File: src/rtl/add_32_arbiter_pkg.sv
// Shared definitions for the add_32 arbiter.
// Holds the operand width and the controller state encoding.
// It is imported by the arbiter top and its round-robin picker.
package add_32_arbiter_pkg;

    localparam int unsigned OpW = 32;

    typedef enum logic [1:0] {
        StIdle = 2'd0,
        StExec = 2'd1,
        StDone = 2'd2
    } arb_state_e;

endpackage

File: src/rtl/add_32.sv
// 32-bit combinational adder: c = a + b. The carry out is discarded.
// Ports:
//   a, b  operands
//   c     sum, modulo 2^32
module add_32 (
    input  logic [31:0] a,
    input  logic [31:0] b,
    output logic [31:0] c
);

    assign c = a + b;

endmodule

File: src/rtl/add_32_arbiter_rr_pick.sv
// Combinational round-robin picker.
// It scans req upward from ptr and wraps modulo N_REQ.
// Ports:
//   req   per-requester request bits
//   ptr   first index to consider (always < N_REQ)
//   any   at least one request is pending
//   gidx  index of the winning requester (0 when any is low)
module add_32_arbiter_rr_pick #(
    parameter int unsigned N_REQ = 4,
    parameter int unsigned IDX_W = 2
) (
    input  logic [N_REQ-1:0] req,
    input  logic [IDX_W-1:0] ptr,
    output logic             any,
    output logic [IDX_W-1:0] gidx
);

    logic             found;
    int unsigned      cand;
    logic [IDX_W-1:0] cand_idx;

    always_comb begin
        any      = |req;
        gidx     = '0;
        found    = 1'b0;
        cand     = 0;
        cand_idx = '0;
        for (int unsigned i = 0; i < N_REQ; i++) begin
            // ptr + i < 2*N_REQ, so one subtraction is enough for the wrap.
            cand = 32'(ptr) + i;
            if (cand >= N_REQ) begin
                cand = cand - N_REQ;
            end
            cand_idx = cand[IDX_W-1:0];
            if (!found && req[cand_idx]) begin
                found = 1'b1;
                gidx  = cand_idx;
            end
        end
    end

endmodule

File: src/rtl/add_32_arbiter.sv
// Round-robin arbiter that time-shares one add_32 among N_REQ requesters.
// IDLE latches the winner's operands, EXEC registers the sum, and DONE pulses done.
// Optional macro ADD_32_ARB_OVF_EN adds the registered signed-overflow output ovf.
// Ports:
//   clk, rst     clock and synchronous active-high reset
//   req          per-requester level request, held until its done
//   a_in, b_in   packed operands; slice k = [32k+31:32k]
//   grant        one-hot, marks the requester being served (EXEC and DONE)
//   done         one-cycle pulse in DONE for the served requester
//   result       registered sum, held until the next operation completes
//   busy         high in EXEC and DONE
//   ovf          (optional) signed overflow of the last result
module add_32_arbiter
    import add_32_arbiter_pkg::*;
#(
    parameter int unsigned N_REQ = 4,
    parameter int unsigned IDX_W = 2
) (
    input  logic               clk,
    input  logic               rst,
    input  logic [N_REQ-1:0]   req,
    input  logic [OpW*N_REQ-1:0] a_in,
    input  logic [OpW*N_REQ-1:0] b_in,
    output logic [N_REQ-1:0]   grant,
    output logic [N_REQ-1:0]   done,
    output logic [OpW-1:0]     result,
    output logic               busy
`ifdef ADD_32_ARB_OVF_EN
   ,output logic               ovf
`endif
);

    arb_state_e       state_q, state_d;
    logic [IDX_W-1:0] ptr_q, ptr_d;
    logic [IDX_W-1:0] gidx_q;
    logic [OpW-1:0]   op_a_q, op_b_q;
    logic [OpW-1:0]   result_q;
    logic [OpW-1:0]   sum;
    logic [OpW-1:0]   sel_a, sel_b;
    logic             pick_any;
    logic [IDX_W-1:0] pick_idx;

    add_32_arbiter_rr_pick #(
        .N_REQ (N_REQ),
        .IDX_W (IDX_W)
    ) u_rr_pick (
        .req  (req),
        .ptr  (ptr_q),
        .any  (pick_any),
        .gidx (pick_idx)
    );

    add_32 u_add_32 (
        .a (op_a_q),
        .b (op_b_q),
        .c (sum)
    );

    // Operand mux for the winning requester.
    always_comb begin
        sel_a = '0;
        sel_b = '0;
        for (int unsigned k = 0; k < N_REQ; k++) begin
            if (pick_idx == IDX_W'(k)) begin
                sel_a = a_in[k*OpW +: OpW];
                sel_b = b_in[k*OpW +: OpW];
            end
        end
    end

    always_comb begin
        state_d = state_q;
        ptr_d   = ptr_q;
        grant   = '0;
        done    = '0;
        busy    = 1'b0;
        unique case (state_q)
            StIdle: begin
                if (pick_any) begin
                    state_d = StExec;
                end
            end
            StExec: begin
                grant[gidx_q] = 1'b1;
                busy          = 1'b1;
                state_d       = StDone;
            end
            StDone: begin
                grant[gidx_q] = 1'b1;
                done[gidx_q]  = 1'b1;
                busy          = 1'b1;
                state_d       = StIdle;
                ptr_d         = (gidx_q == IDX_W'(N_REQ - 1)) ? '0 : gidx_q + IDX_W'(1);
            end
            default: begin
                state_d = StIdle;
            end
        endcase
    end

    always_ff @(posedge clk) begin
        if (rst) begin
            state_q  <= StIdle;
            ptr_q    <= '0;
            gidx_q   <= '0;
            op_a_q   <= '0;
            op_b_q   <= '0;
            result_q <= '0;
`ifdef ADD_32_ARB_OVF_EN
            ovf      <= 1'b0;
`endif
        end else begin
            state_q <= state_d;
            ptr_q   <= ptr_d;
            if (state_q == StIdle && pick_any) begin
                op_a_q <= sel_a;
                op_b_q <= sel_b;
                gidx_q <= pick_idx;
            end
            if (state_q == StExec) begin
                result_q <= sum;
`ifdef ADD_32_ARB_OVF_EN
                ovf      <= (op_a_q[OpW-1] == op_b_q[OpW-1]) && (sum[OpW-1] != op_a_q[OpW-1]);
`endif
            end
        end
    end

    assign result = result_q;

endmodule

File: config.mk
export PLATFORM = ihp-sg13g2
export DESIGN_NAME = add_32_arbiter
export DESIGN_NICKNAME = d
export VERILOG_FILES = /design/src/rtl/add_32_arbiter_pkg.sv /design/src/rtl/add_32.sv /design/src/rtl/add_32_arbiter_rr_pick.sv /design/src/rtl/add_32_arbiter.sv
export SDC_FILE = /design/constraint.sdc
export NUM_CORES = 1
export LEC_CHECK = 0
export BUFFER_PORTS_ARGS = -buffer_cell sg13g2_buf_2
export CORE_AREA = 18 18 189 192
export DETAILED_ROUTE_END_ITERATION = 12
export DIE_AREA = 0 0 207 210
export GPL_ROUTABILITY_DRIVEN = 0
export PLACE_DENSITY = 0.91
export SYNTH_ARGS = -nofsm -noshare
export SYNTH_HDL_FRONTEND = slang
export SYNTH_SLANG_ARGS = --single-unit
File: constraint.sdc
create_clock -name clk -period 1.55 [get_ports clk]
set_input_delay 0.2325 -clock clk [delete_from_list [all_inputs] [get_ports clk]]
set_output_delay 0.2325 -clock clk [all_outputs]
set_load 0.03 [all_outputs]
After elaboration in Yosys (flattened, before gate mapping)
Cells that the tools add are included.
{"block": "totals", "reg_bits": 102, "latch_bits": 0, "mem_bits_rw": 0, "rom_bits": 0, "input_bits": 262, "elab_cells": 79, "memories": 0}
{"block": "classes", "n_addsub": 9, "mul": 0, "div": 0, "n_lt_le_gt_ge": 10, "n_eq_ne": 7, "shifts": 0, "mux": 35, "bitwise_logic": 0, "n_reduce_logical": 12}
{"op": "32-bit 2-to-1 mux", "count": 8}
{"op": "32-bit adder", "count": 1}
{"op": "2-bit 2-to-1 mux", "count": 10}
{"op": "2-bit by 3-bit less-than comparator with 1-bit output (second input constant)", "count": 5}
{"op": "3-bit greater-or-equal comparator (second input constant)", "count": 3}
{"op": "1-bit 2-to-1 mux", "count": 9}
{"op": "1-bit binary-select mux with 2-bit select", "count": 4}
{"op": "2-bit equality test (second input constant)", "count": 4}
{"op": "4-bit 2-to-1 mux", "count": 2}
{"op": "2-bit by 1-bit subtractor with 2-bit output (second input constant)", "count": 4}
{"op": "2-bit by 2-bit adder with 3-bit output (second input constant)", "count": 2}
{"op": "1-bit logical AND", "count": 5}
{"op": "2-bit by 1-bit equality test with 1-bit output (second input constant)", "count": 2}
{"op": "2-bit logical NOT", "count": 2}
{"op": "2-bit one-hot mux with 2 select lines", "count": 1}
{"op": "4-bit OR reduction", "count": 1}
{"op": "2-bit by 1-bit adder with 3-bit output (second input constant)", "count": 1}
{"op": "2-bit by 3-bit greater-or-equal comparator with 1-bit output (second input constant)", "count": 1}
{"op": "1-bit logical NOT", "count": 3}
{"op": "2-bit by 1-bit adder with 2-bit output (second input constant)", "count": 1}
{"op": "1-bit demux with 2-bit select", "count": 1}
{"op": "2-bit by 1-bit greater-or-equal comparator with 1-bit output (second input constant)", "count": 1}
{"op": "2-bit inequality test (second input constant)", "count": 1}
{"op": "2-bit OR reduction", "count": 1}

Longest topological paths before layout
Gate-level depths: netlist of run 1.
{"block": "depth", "word_depth": 19, "ltp_mapped": 13}

Modules after synthesis
From an unflattened synthesis of run 1, not the netlist that was laid out.
{"block": "unflattened", "hier_cells": 802, "area_unflattened_um2": 13700.4}
{"module": "add_32_arbiter", "n_inst": 1, "cells_per_inst": 550, "area_per_inst_um2": 11124.1}
{"module": "add_32", "n_inst": 1, "cells_per_inst": 238, "area_per_inst_um2": 2440.2}
{"module": "add_32_arbiter_rr_pick", "n_inst": 1, "cells_per_inst": 14, "area_per_inst_um2": 136.1}

Least setup slack after synthesis of run 1
Ideal clock, no wire load.
{"block": "synth_timing", "kind": "reg-to-reg", "from": "register op_a_q[0]", "to": "register result_q[23], in the netlist result[23]", "t_arrival_ns": 1.582, "required_ns": 1.423, "setup_slack_ns": -0.159, "stages_incl_launch_ff": 14, "n_path_buf": 2, "period_less_slack_ns": 1.709, "cell_sequence": "dfrbpq_1 -> a22oi_1 -> o21ai_1 -> a21oi_1 -> a221oi_1 -> buf_4 -> a21o_2 -> a22oi_1 -> buf_2 -> o21ai_1 -> a21oi_2 -> o21ai_1 -> a21oi_1 -> o21ai_1"}
{"block": "synth_via", "elab_chain_cells": 1}
{"element": "start, declared", "line_no": "add_32_arbiter.sv:36", "text": "logic [OpW-1:0] op_a_q, op_b_q;"}
{"element": "start signal, assigned", "line_no": "add_32_arbiter.sv:116", "text": "op_a_q <= sel_a;"}
{"element": "32-bit adder", "line_no": "add_32.sv:11", "text": "assign c = a + b;"}
{"element": "end signal, assigned", "line_no": "add_32_arbiter.sv:121", "text": "result_q <= sum;"}
{"element": "end, declared", "line_no": "add_32_arbiter.sv:37", "text": "logic [OpW-1:0] result_q;"}
No other way between the ends.
A chain may end at the register's enable or synchronous reset.

Worst setup path in the final report of run 1
{"block": "layout_timing", "from": "register op_b_q[1]", "to": "register result_q[10], in the netlist result[10]"}
{"block": "layout_via", "elab_chain_cells": 1}
{"element": "start, declared", "line_no": "add_32_arbiter.sv:36"}
{"element": "start signal, assigned", "line_no": "add_32_arbiter.sv:117", "text": "op_b_q <= sel_b;"}
{"element": "32-bit adder", "line_no": "add_32.sv:11"}
No other way between the ends.

==> impl_metrics.toml, run 1 <==
[floorplan]
dieWidth_um = 207
io_pins = 303
core_um2 = 29000
start_util = 0.478
num_rows = 45
tapCellCount = 0
die_y_um = 210
die_area_um2 = 43500

[routing]
drt-wirelength-per-cell_um = 27.3
via_count = 8601
drtIter0Drc = 586
dr_wl_metal3_um = 17000
drtPass1Iterations = 5
metal2_length_um = 21500
routed_wl_um = 41100
metal4WireLength_um = 2600
route.detailed.drc = 0
ant_nets = 0
viasPerCell = 5.71

[min_path]
hp-class = "in2reg"

[synth]
synth_xor_area_frac = 0.0608
post-synth-top-count-cell = "nand2_1"
yosysWarnings = 1
yosysSeqAreaShare = 0.361
yosys.area.top_type_share = 0.361
yosysTopAreaCell = "dfrbpq_1"
avgSynthCellArea_um2 = 15.8
ys_top_cells_by_count = "nand2_1, a21oi_1, dfrbpq_1, nor2_1, buf_1"
synth-main-ff-cell = "dfrbpq_1"
synth_compound_area_frac = 0.134
ys_top_cells_by_area = "dfrbpq_1, mux4_1, nand2_1"
synth_cell_type_count = 38
synth_comb_area_leader = "simple AND/OR/NAND/NOR gates"
ys_seq_elements = 102
synthCells = 878
synth_mux_area_frac = 0.177
synthSimpleGateAreaFrac = 0.206
synth_area_um2 = 13800

[worst_setup_path]
cp-end-kind = "flip-flop"
cp_max_fo = 5
setup.worst_path.start_class = "flip-flop"
cp.required_ns = 1.74
crit_type = "reg2reg"
worstPathArrival_ns = 2.16

[global_routing]
grt.total_usage = 0.124
grt_pass1_wl_um = 61900
gr-total-overflow = 0
antenna_found_initial = 0
grt_max_degree = 17
first_global_vias = 8720

[sta]
slew_headroom = 0.871
worst_pin_slew_ns = 0.323
finalHoldViolCount = 0
tns_ns = -7.78
min_period_ns = 1.98
setup-violations-final = 28
skew_ns = 0.00671
holdWs_ns = 0.146
finalCritPeriodShare = 1.28
rsz0062_at_grt = "yes"
drv_fanout = 1
setup_ws_ns = -0.429
slew_violations = 0
timing.fmax_ghz = 0.505

[job]
cap_violations = 0

[place]
pre_cts_ws_ns = -0.322
dp_hpwl_um = 32900
port_buffers = 302
dp_cells = 1421

[pwr]
p_leak_nw = 720
switchingPower_mw = 2.11
intPower_mw = 6.61
power.share.clock = 0.279
p_per_area_nw_per_um2 = 436
ir_worst_vdd_mv = 8.85
p_seq_frac = 0.467
pwr-share-comb = 0.254
switching_share = 0.242

[clocking]
clockBufferDepth = 2
htreeDepth = 4
cts_tree = "done"
clk_pin_slew_ns = 0.03
cts_buffers = 17
clk_latency_ns = 0.30
cts_sinks = 102
root_buffer = "buf_8"
hold_buffers = 0

[finish]
nNetsFinal = 1755
drive_above_1_share = 0.268
area_growth_pct = 44.5
fin_cells = 1506
n_antenna_cell = 0

[status]
violations = "max-fanout violations, negative setup slack"
status = "complete, but fails checks"
-- critical path, stage by stage (launching register included) --
cell and delay (ns):
dfrbpq_2 0.21, a22oi_1 0.08, o21ai_1 0.17, nand3_1 0.15
a221oi_1 0.20, buf_8 0.14, buf_8 0.08, nand2_2 0.09
a21oi_2 0.11, a21o_1 0.11, buf_1 0.10, nand2_1 0.08
and2_2 0.11, a221oi_1 0.14, and2_1 0.11
-- metal layers --
metal,up-vias,global-route usage,share of wire
Metal5,-,0,0.0017
Metal4,10,0.00639,0.063
Metal3,426,0.185,0.41
Metal2,3814,0.320,0.52
Metal1,4351,-,-
-- path summary, 6_finish.rpt --
path / from / to / slack (ns) / depth (start not counted)
worst max register to register: op_b_q[1]$_SDFFE_PP0P_ / result[10]$_SDFFE_PP0P_ / -0.43 / 14
worst min-delay path: rst / op_a_q[19]$_SDFFE_PP0P_ / 0.15 / 2
worst min register to register: result[26]$_SDFFE_PP0P_ / result[26]$_SDFFE_PP0P_ / 0.29 / 2
worst max-delay path: op_b_q[1]$_SDFFE_PP0P_ / result[10]$_SDFFE_PP0P_ / -0.43 / 14
-- stage by stage --
stage	utilization	instance area (um2)	power [mW]
floorplan	-	14600	5.36
global placement	0.642	18600	6.11
detailed placement	0.642	18600	6.19
CTS	0.687	19900	8.68
global route	0.690	20000	9.07
finish	0.690	20000	8.72
-- registers in the layout, summed over array words and instances (netlist names) --
signal   cells
ptr_q        2
op_a_q      32
state_q      2
op_b_q      32
result      32
gidx_q       2
-- power groups by stage --
stage	sequential, mW	combinational (mW)	clock, mW
2_1_floorplan	4.10	1.26	0
3_3_place_gp	4.08	2.03	0
3_5_place_dp	4.10	2.10	0
4_1_cts	4.07	2.16	2.45
5_1_grt	4.10	2.41	2.56
6_report	4.07	2.22	2.43
-- cells in the final DEF, fill, tap and decap left out, types with 14 or more instances in the layout --
master and instances:
buf_2 317, buf_1 244, nand2_1 164, a21oi_1 103, tiehi 102, dfrbpq_1 96, nor2_1 76, mux4_1 64
o21ai_1 46, xnor2_1 43, inv_1 31, nor3_1 22, nand3_1 17, buf_8 17, buf_16 17, xor2_1 15
and2_1 14
-- final cells by class --
class	count	area (um2)
clock buffer	22	786
clock inverter	10	54.4
fill	1320	8980
inverter	21	114
multi-input combinational	667	8140
sequential	102	5010
tie	102	740
timing repair buffer	582	5160
-- repair_timing --
| item | CTS | global route |
|---|---|---|
| endpoints found under the hold margin | 0 | 0 |
| gates cloned | 0 | 0 |
| setup buffers | 49 | 16 |
| gates resized for setup | 18 | 12 |
| pin swaps | 45 | 24 |
| endpoints found under the setup margin | 33 | 44 |
-- logic make-up (layout without fill, tap and decap cells) --
family | count (synthesis) | count (layout)
buffers and inverters | 108 | 635
multiplexers | 65 | 65
flip-flops | 102 | 102
AND/OR/NAND/NOR | 354 | 354
XOR/XNOR | 58 | 58
AO/OA/AOI/OAI | 190 | 190
other | 1 | 102
Power figures use the tool's default switching activity.
==> run 2: changes to the inputs <==
--- a/config.mk
+++ b/config.mk
@@ -6,11 +6,13 @@
 export NUM_CORES = 1
 export LEC_CHECK = 0
 export BUFFER_PORTS_ARGS = -buffer_cell sg13g2_buf_2
-export CORE_AREA = 18 18 189 192
+export CELL_PAD_IN_SITES_DETAIL_PLACEMENT = 2
+export CELL_PAD_IN_SITES_GLOBAL_PLACEMENT = 2
+export CORE_AREA = 18 18 238 241
 export DETAILED_ROUTE_END_ITERATION = 12
-export DIE_AREA = 0 0 207 210
+export DIE_AREA = 0 0 256 259
 export GPL_ROUTABILITY_DRIVEN = 0
-export PLACE_DENSITY = 0.91
+export PLACE_DENSITY = 0.89
 export SYNTH_ARGS = -nofsm -noshare
 export SYNTH_HDL_FRONTEND = slang
 export SYNTH_SLANG_ARGS = --single-unit
==> run 2 against run 1 <==
Net effect:
- via count up 3.6%
- first-iteration DRC count down 9.7%
- clock skew up 0.0020 ns
- largest power group unchanged
- clock-buffer cell count unchanged
- combinational power up 8%
- wire length up 33%
- the flow still finishes with violations (max-fanout violations, negative setup slack)
==> impl_metrics.toml, run 2 (same netlist as run 1, synthesis figures left out) <==
[worst_setup_path]
cpPeakStageDelay_ns = 0.20
worstPathCellList = "a22oi_1 -> o21ai_1 -> buf_2 -> buf_8 -> a21oi_2 -> a221oi_1 -> buf_8 -> o21ai_1 -> nand3_1 -> buf_1 -> a21o_1 -> o21ai_1 -> buf_1 -> o21ai_1 -> a221oi_1 -> and2_1"
worstPathArrival_ns = 2.48
worst_path_max_delay_cell = "dfrbpq_2"
rr_endpoint = "result[10]$_SDFFE_PP0P_"
cp_top_family = "compound AO/OA/AOI/OAI gates"
cp-end-kind = "flip-flop"
cp_common_cell = "o21ai_1"
reg2reg_depth = 16
cp.required_ns = 1.75
crit_type = "reg2reg"
cp_max_fo = 5
cp_num_buf_inv = 5
path_depth = 16
setup.worst_path.start_class = "flip-flop"
r2r_slack_ns = -0.73
startpoint = "op_a_q[1]$_SDFFE_PP0P_"
crit_path_end = "result[10]$_SDFFE_PP0P_"
timing.rr.start = "op_a_q[1]$_SDFFE_PP0P_"

[pwr]
power_mw = 9.01
p_leak_nw = 1840
p_per_area_nw_per_um2 = 447
ir_worst_vdd_mv = 14.3

[routing]
via_count = 8914
metal4WireLength_um = 2590
metal2_length_um = 31100
drtPass1Iterations = 5
routed_wl_um = 54900
drt-wirelength-per-cell_um = 36.3
ant_nets = 0
dr_wl_metal3_um = 21200
route.detailed.drc = 0
viasPerCell = 5.90
drtIter0Drc = 529

[floorplan]
io_pins = 303
core_um2 = 48100
die_area_um2 = 66300
num_rows = 58
dieWidth_um = 256
tapCellCount = 0
die_y_um = 259
start_util = 0.288

[sta]
slew_headroom = 0.869
min_period_ns = 2.28
rsz0062_at_grt = "yes"
finalHoldViolCount = 0
setup-violations-final = 29
worst_pin_slew_ns = 0.329
finalCritPeriodShare = 1.47
tns_ns = -14.11
setup_ws_ns = -0.730
slew_violations = 0
skew_ns = 0.00873
drv_fanout = 1
timing.fmax_ghz = 0.439

[clocking]
htreeDepth = 4
clockBufferDepth = 2
cts_sinks = 102
clk_pin_slew_ns = 0.03
cts_tree = "done"
cts_buffers = 17
clk_latency_ns = 0.31
root_buffer = "buf_8"

[min_path]
worstHoldStart = "rst"
hp-class = "in2reg"

[finish]
layout_common_cells = "buf_2, buf_1, nand2_1"
fin_cells = 1512
fillers = 3280
fin_area_um2 = 20200
area_growth_pct = 45.6
register_area_um2 = 5010
drive_above_1_share = 0.291
n_antenna_cell = 0
layout_commonest_cell = "buf_2"
multi_input_area_um2 = 8200
nNetsFinal = 1761

[global_routing]
grt.total_usage = 0.109
first_global_vias = 9759
grt_pass1_wl_um = 79700
gr-total-overflow = 0
grt_max_degree = 17
antenna_found_initial = 0

[place]
dp_hpwl_um = 41800
pre_cts_ws_ns = -0.425
dp_cells = 1436
place_area_um2 = 18700
port_buffers = 302

[job]
cap_violations = 0

[status]
status = "complete, but fails checks"
violations = "max-fanout violations, negative setup slack"
-- run 2: changes by cell type in the layout (fill, tap and decap cells not counted), moves of 3 or more --
cell	previous run	this run
a21oi_1	103	94
a21oi_2	11	20
buf_1	244	227
buf_2	317	335
buf_4	9	14
nor2_1	76	73
nor2_2	5	8
-- run 2: cell type report --
| class | count | share of cell area |
|---|---|---|
| multi-input cells | 667 | 0.407 |
| repair buffers | 588 | 0.261 |
| flip-flops and latches | 102 | 0.248 |
| clock buffers | 22 | 0.0390 |
| tie cells | 102 | 0.0367 |
| inverters | 21 | 0.00567 |
| clock inverters | 10 | 0.00270 |
-- run 2: worst reg2reg max path, delay by kind of cell (launching register included) --
family,cells,stage delay [ns]
AND/OR/NAND/NOR,2,0.30
flip-flops,1,0.20
AO/OA/AOI/OAI,9,1.17
buffers and inverters,5,0.52
-- run 2: worst min-delay path by stage --
stage | end | slack, ns | cells past startpoint
after floorplan | op_a_q[31]$_SDFFE_PP0P_ | 0.29 | 2
after global placement | result[26]$_SDFFE_PP0P_ | 0.28 | 2
after detailed placement | result[13]$_SDFFE_PP0P_ | 0.29 | 2
after CTS | result[18]$_SDFFE_PP0P_ | 0.23 | 3
after global routing | result[18]$_SDFFE_PP0P_ | 0.24 | 3
final | result[18]$_SDFFE_PP0P_ | 0.25 | 3
-- run 2: power breakdown --
group / switching [mW] / internal (mW) / total, mW
clock network: 0.917 / 1.61 / 2.52
registers: 0.177 / 3.91 / 4.09
logic: 1.27 / 1.12 / 2.39
-- run 2: timing repair --
item,in CTS,in global routing
setup buffers,53,16
hold buffers,0,0
gates resized for setup,23,39
setup endpoints to repair,24,40
pin swaps,42,39
-- run 2: per-layer routing --
metal   up-vias  part of all wire  track usage
Metal1     4358                 -            -
Metal2     4317              0.57        0.297
Metal3      239              0.39        0.146
Metal4        0             0.047       0.0123
Metal5        -                 0            0
-- run 2: stage by stage --
step / hold WS, ns / utilization
detailed placement: 0.286 / 0.389
global route: 0.243 / 0.419
CTS: 0.232 / 0.416
global placement: 0.277 / 0.389
floorplan: 0.286 / -
finish: 0.247 / 0.419
==> run 3: changes to the inputs <==
--- a/config.mk
+++ b/config.mk
@@ -12,7 +12,9 @@
 export DETAILED_ROUTE_END_ITERATION = 12
 export DIE_AREA = 0 0 256 259
 export GPL_ROUTABILITY_DRIVEN = 0
+export MAX_ROUTING_LAYER = Metal4
 export PLACE_DENSITY = 0.89
+export RECOVER_POWER = 100
 export SYNTH_ARGS = -nofsm -noshare
 export SYNTH_HDL_FRONTEND = slang
 export SYNTH_SLANG_ARGS = --single-unit
==> run 3 against run 2 <==
Net effect:
- the flow still finishes with violations (max-fanout violations, negative setup slack)
- fmax fell by 0.22%
- cell area fell by 0.86%
- critical endpoint unchanged
- clock-buffer cell count did not move
- critical path depth did not move
- largest power group unchanged
- total power fell by 0.37%
- die area did not move
- utilization fell by 0.36 points
- sequential cell count did not move
- wire length rose by 0.15%
==> impl_metrics.toml, run 3 (same netlist as run 1, synthesis figures left out) <==
[worst_setup_path]
cp.required_ns = 1.75
setup.worst_path.start_class = "flip-flop"
crit_type = "reg2reg"
worstPathArrival_ns = 2.48
r2r_slack_ns = -0.74
reg2reg_depth = 16
cp_max_fo = 5
cp-end-kind = "flip-flop"

[global_routing]
first_global_vias = 9840
grt.total_usage = 0.151
metal3_usage = 0.146
antenna_found_initial = 0
grt_pass1_wl_um = 80000
grtUsagemetal2 = 0.297
grt_most_used_layer = "Metal2"
grt_use_metal4 = 0.0116
grt_max_degree = 17
gr-total-overflow = 0

[finish]
area_growth_pct = 44.3
fin_cells = 1512
drive_above_1_share = 0.259
layout_commonest_cell = "buf_2"
nNetsFinal = 1761
layout_common_cells = "buf_2, buf_1, nand2_1"
n_antenna_cell = 0
utilization = 0.415

[routing]
metal2_length_um = 31600
viasPerCell = 5.90
drt-wirelength-per-cell_um = 36.4
metal4WireLength_um = 2160
ant_nets = 0
via_count = 8928
drtPass1Iterations = 5
route.detailed.drc = 0
dr_wl_metal3_um = 21200
drtIter0Drc = 539
routed_wl_um = 55000

[place]
port_buffers = 302
dp_cells = 1436
dp_hpwl_um = 41800

[floorplan]
num_rows = 58
core_um2 = 48100
die_y_um = 259
io_pins = 303
dieWidth_um = 256
start_util = 0.288
tapCellCount = 0
die_area_um2 = 66300

[clocking]
cts_tree = "done"
clockBufferDepth = 2
cts_buffers = 17
htreeDepth = 4
clk_pin_slew_ns = 0.03
hold_buffers = 0
root_buffer = "buf_8"
clk_latency_ns = 0.31
cts_sinks = 102

[sta]
timing.fmax_ghz = 0.438
setup_ws_ns = -0.735
setup-violations-final = 29
slew_headroom = 0.868
slew_violations = 0
min_period_ns = 2.29
worst_pin_slew_ns = 0.330
skew_ns = 0.00950
finalCritPeriodShare = 1.47
finalHoldViolCount = 0
drv_fanout = 1
rsz0062_at_grt = "yes"

[min_path]
whs_path_depth = 3
hp-class = "in2reg"

[pwr]
p_per_area_nw_per_um2 = 449
p_leak_nw = 1840
ir_worst_vdd_mv = 12.9

[status]
violations = "max-fanout violations, negative setup slack"
status = "complete, but fails checks"

[job]
cap_violations = 0
[run 3: cell types whose count changed in the layout (fill, tap and decap cells not counted), moves of 3 or more]
cell   previous run  this run
buf_2           335       293
buf_8            18        11
buf_4            14        17
buf_1           227       273
[run 3: final timing paths]
kind,from,endpoint
max,op_a_q[1]$_SDFFE_PP0P_,result[10]$_SDFFE_PP0P_
min,rst,result[18]$_SDFFE_PP0P_
max reg2reg,op_a_q[1]$_SDFFE_PP0P_,result[10]$_SDFFE_PP0P_
min reg2reg,result[8]$_SDFFE_PP0P_,result[8]$_SDFFE_PP0P_
[run 3: layout make-up]
type                       count  area (um2)
clock buffer                  22         786
clock inverter                10        54.4
sequential                   102        5010
timing repair buffer         588        5090
inverter                      21         114
multi-input combinational    667        8200
tie                          102         740
fill                        3288       28100
[run 3: what timing repair did]
action / 4_1_cts / 5_1_grt
pin swaps: 42 / 38
setup buffers: 53 / 15
endpoints found under the setup margin: 24 / 40
endpoints found under the hold margin: 0 / 0
gates resized for setup: 23 / 37
[run 3: per-stage QoR]
stage	instance area, um2	total power, mW	hold slack (ns)	worst slack [ns]	setup TNS [ns]
3_3_place_gp	18700	6.20	0.277	-0.273	-3.41
3_5_place_dp	18700	6.33	0.286	-0.425	-6.75
6_report	20000	8.97	0.248	-0.735	-14.21
2_1_floorplan	14600	5.36	0.286	-0.134	-5.37
5_1_grt	20000	9.34	0.243	-0.829	-20.69
4_1_cts	20000	8.92	0.232	-0.375	-7.92
[run 3: worst max-delay path: stages (launching register included)]
cell	delay [ns]
dfrbpq_2	0.20
a22oi_1	0.16
o21ai_1	0.12
buf_2	0.11
buf_8	0.08
a21oi_2	0.11
a221oi_1	0.14
buf_8	0.12
o21ai_1	0.16
nand3_1	0.19
buf_1	0.11
a21o_1	0.14
o21ai_1	0.12
buf_1	0.10
o21ai_1	0.06
a221oi_1	0.15
and2_1	0.11
[run 3: power by group]
group / internal (mW) / switching [mW]
Combinational: 1.08 / 1.28
Clock: 1.61 / 0.917
Sequential: 3.91 / 0.178
Total: 6.60 / 2.37
[run 3: metal layers]
layer,part of all wire,vias to the layer above
Metal1,-,4360
Metal2,0.57,4343
Metal3,0.39,225
Metal4,0.039,0
Metal5,0,-
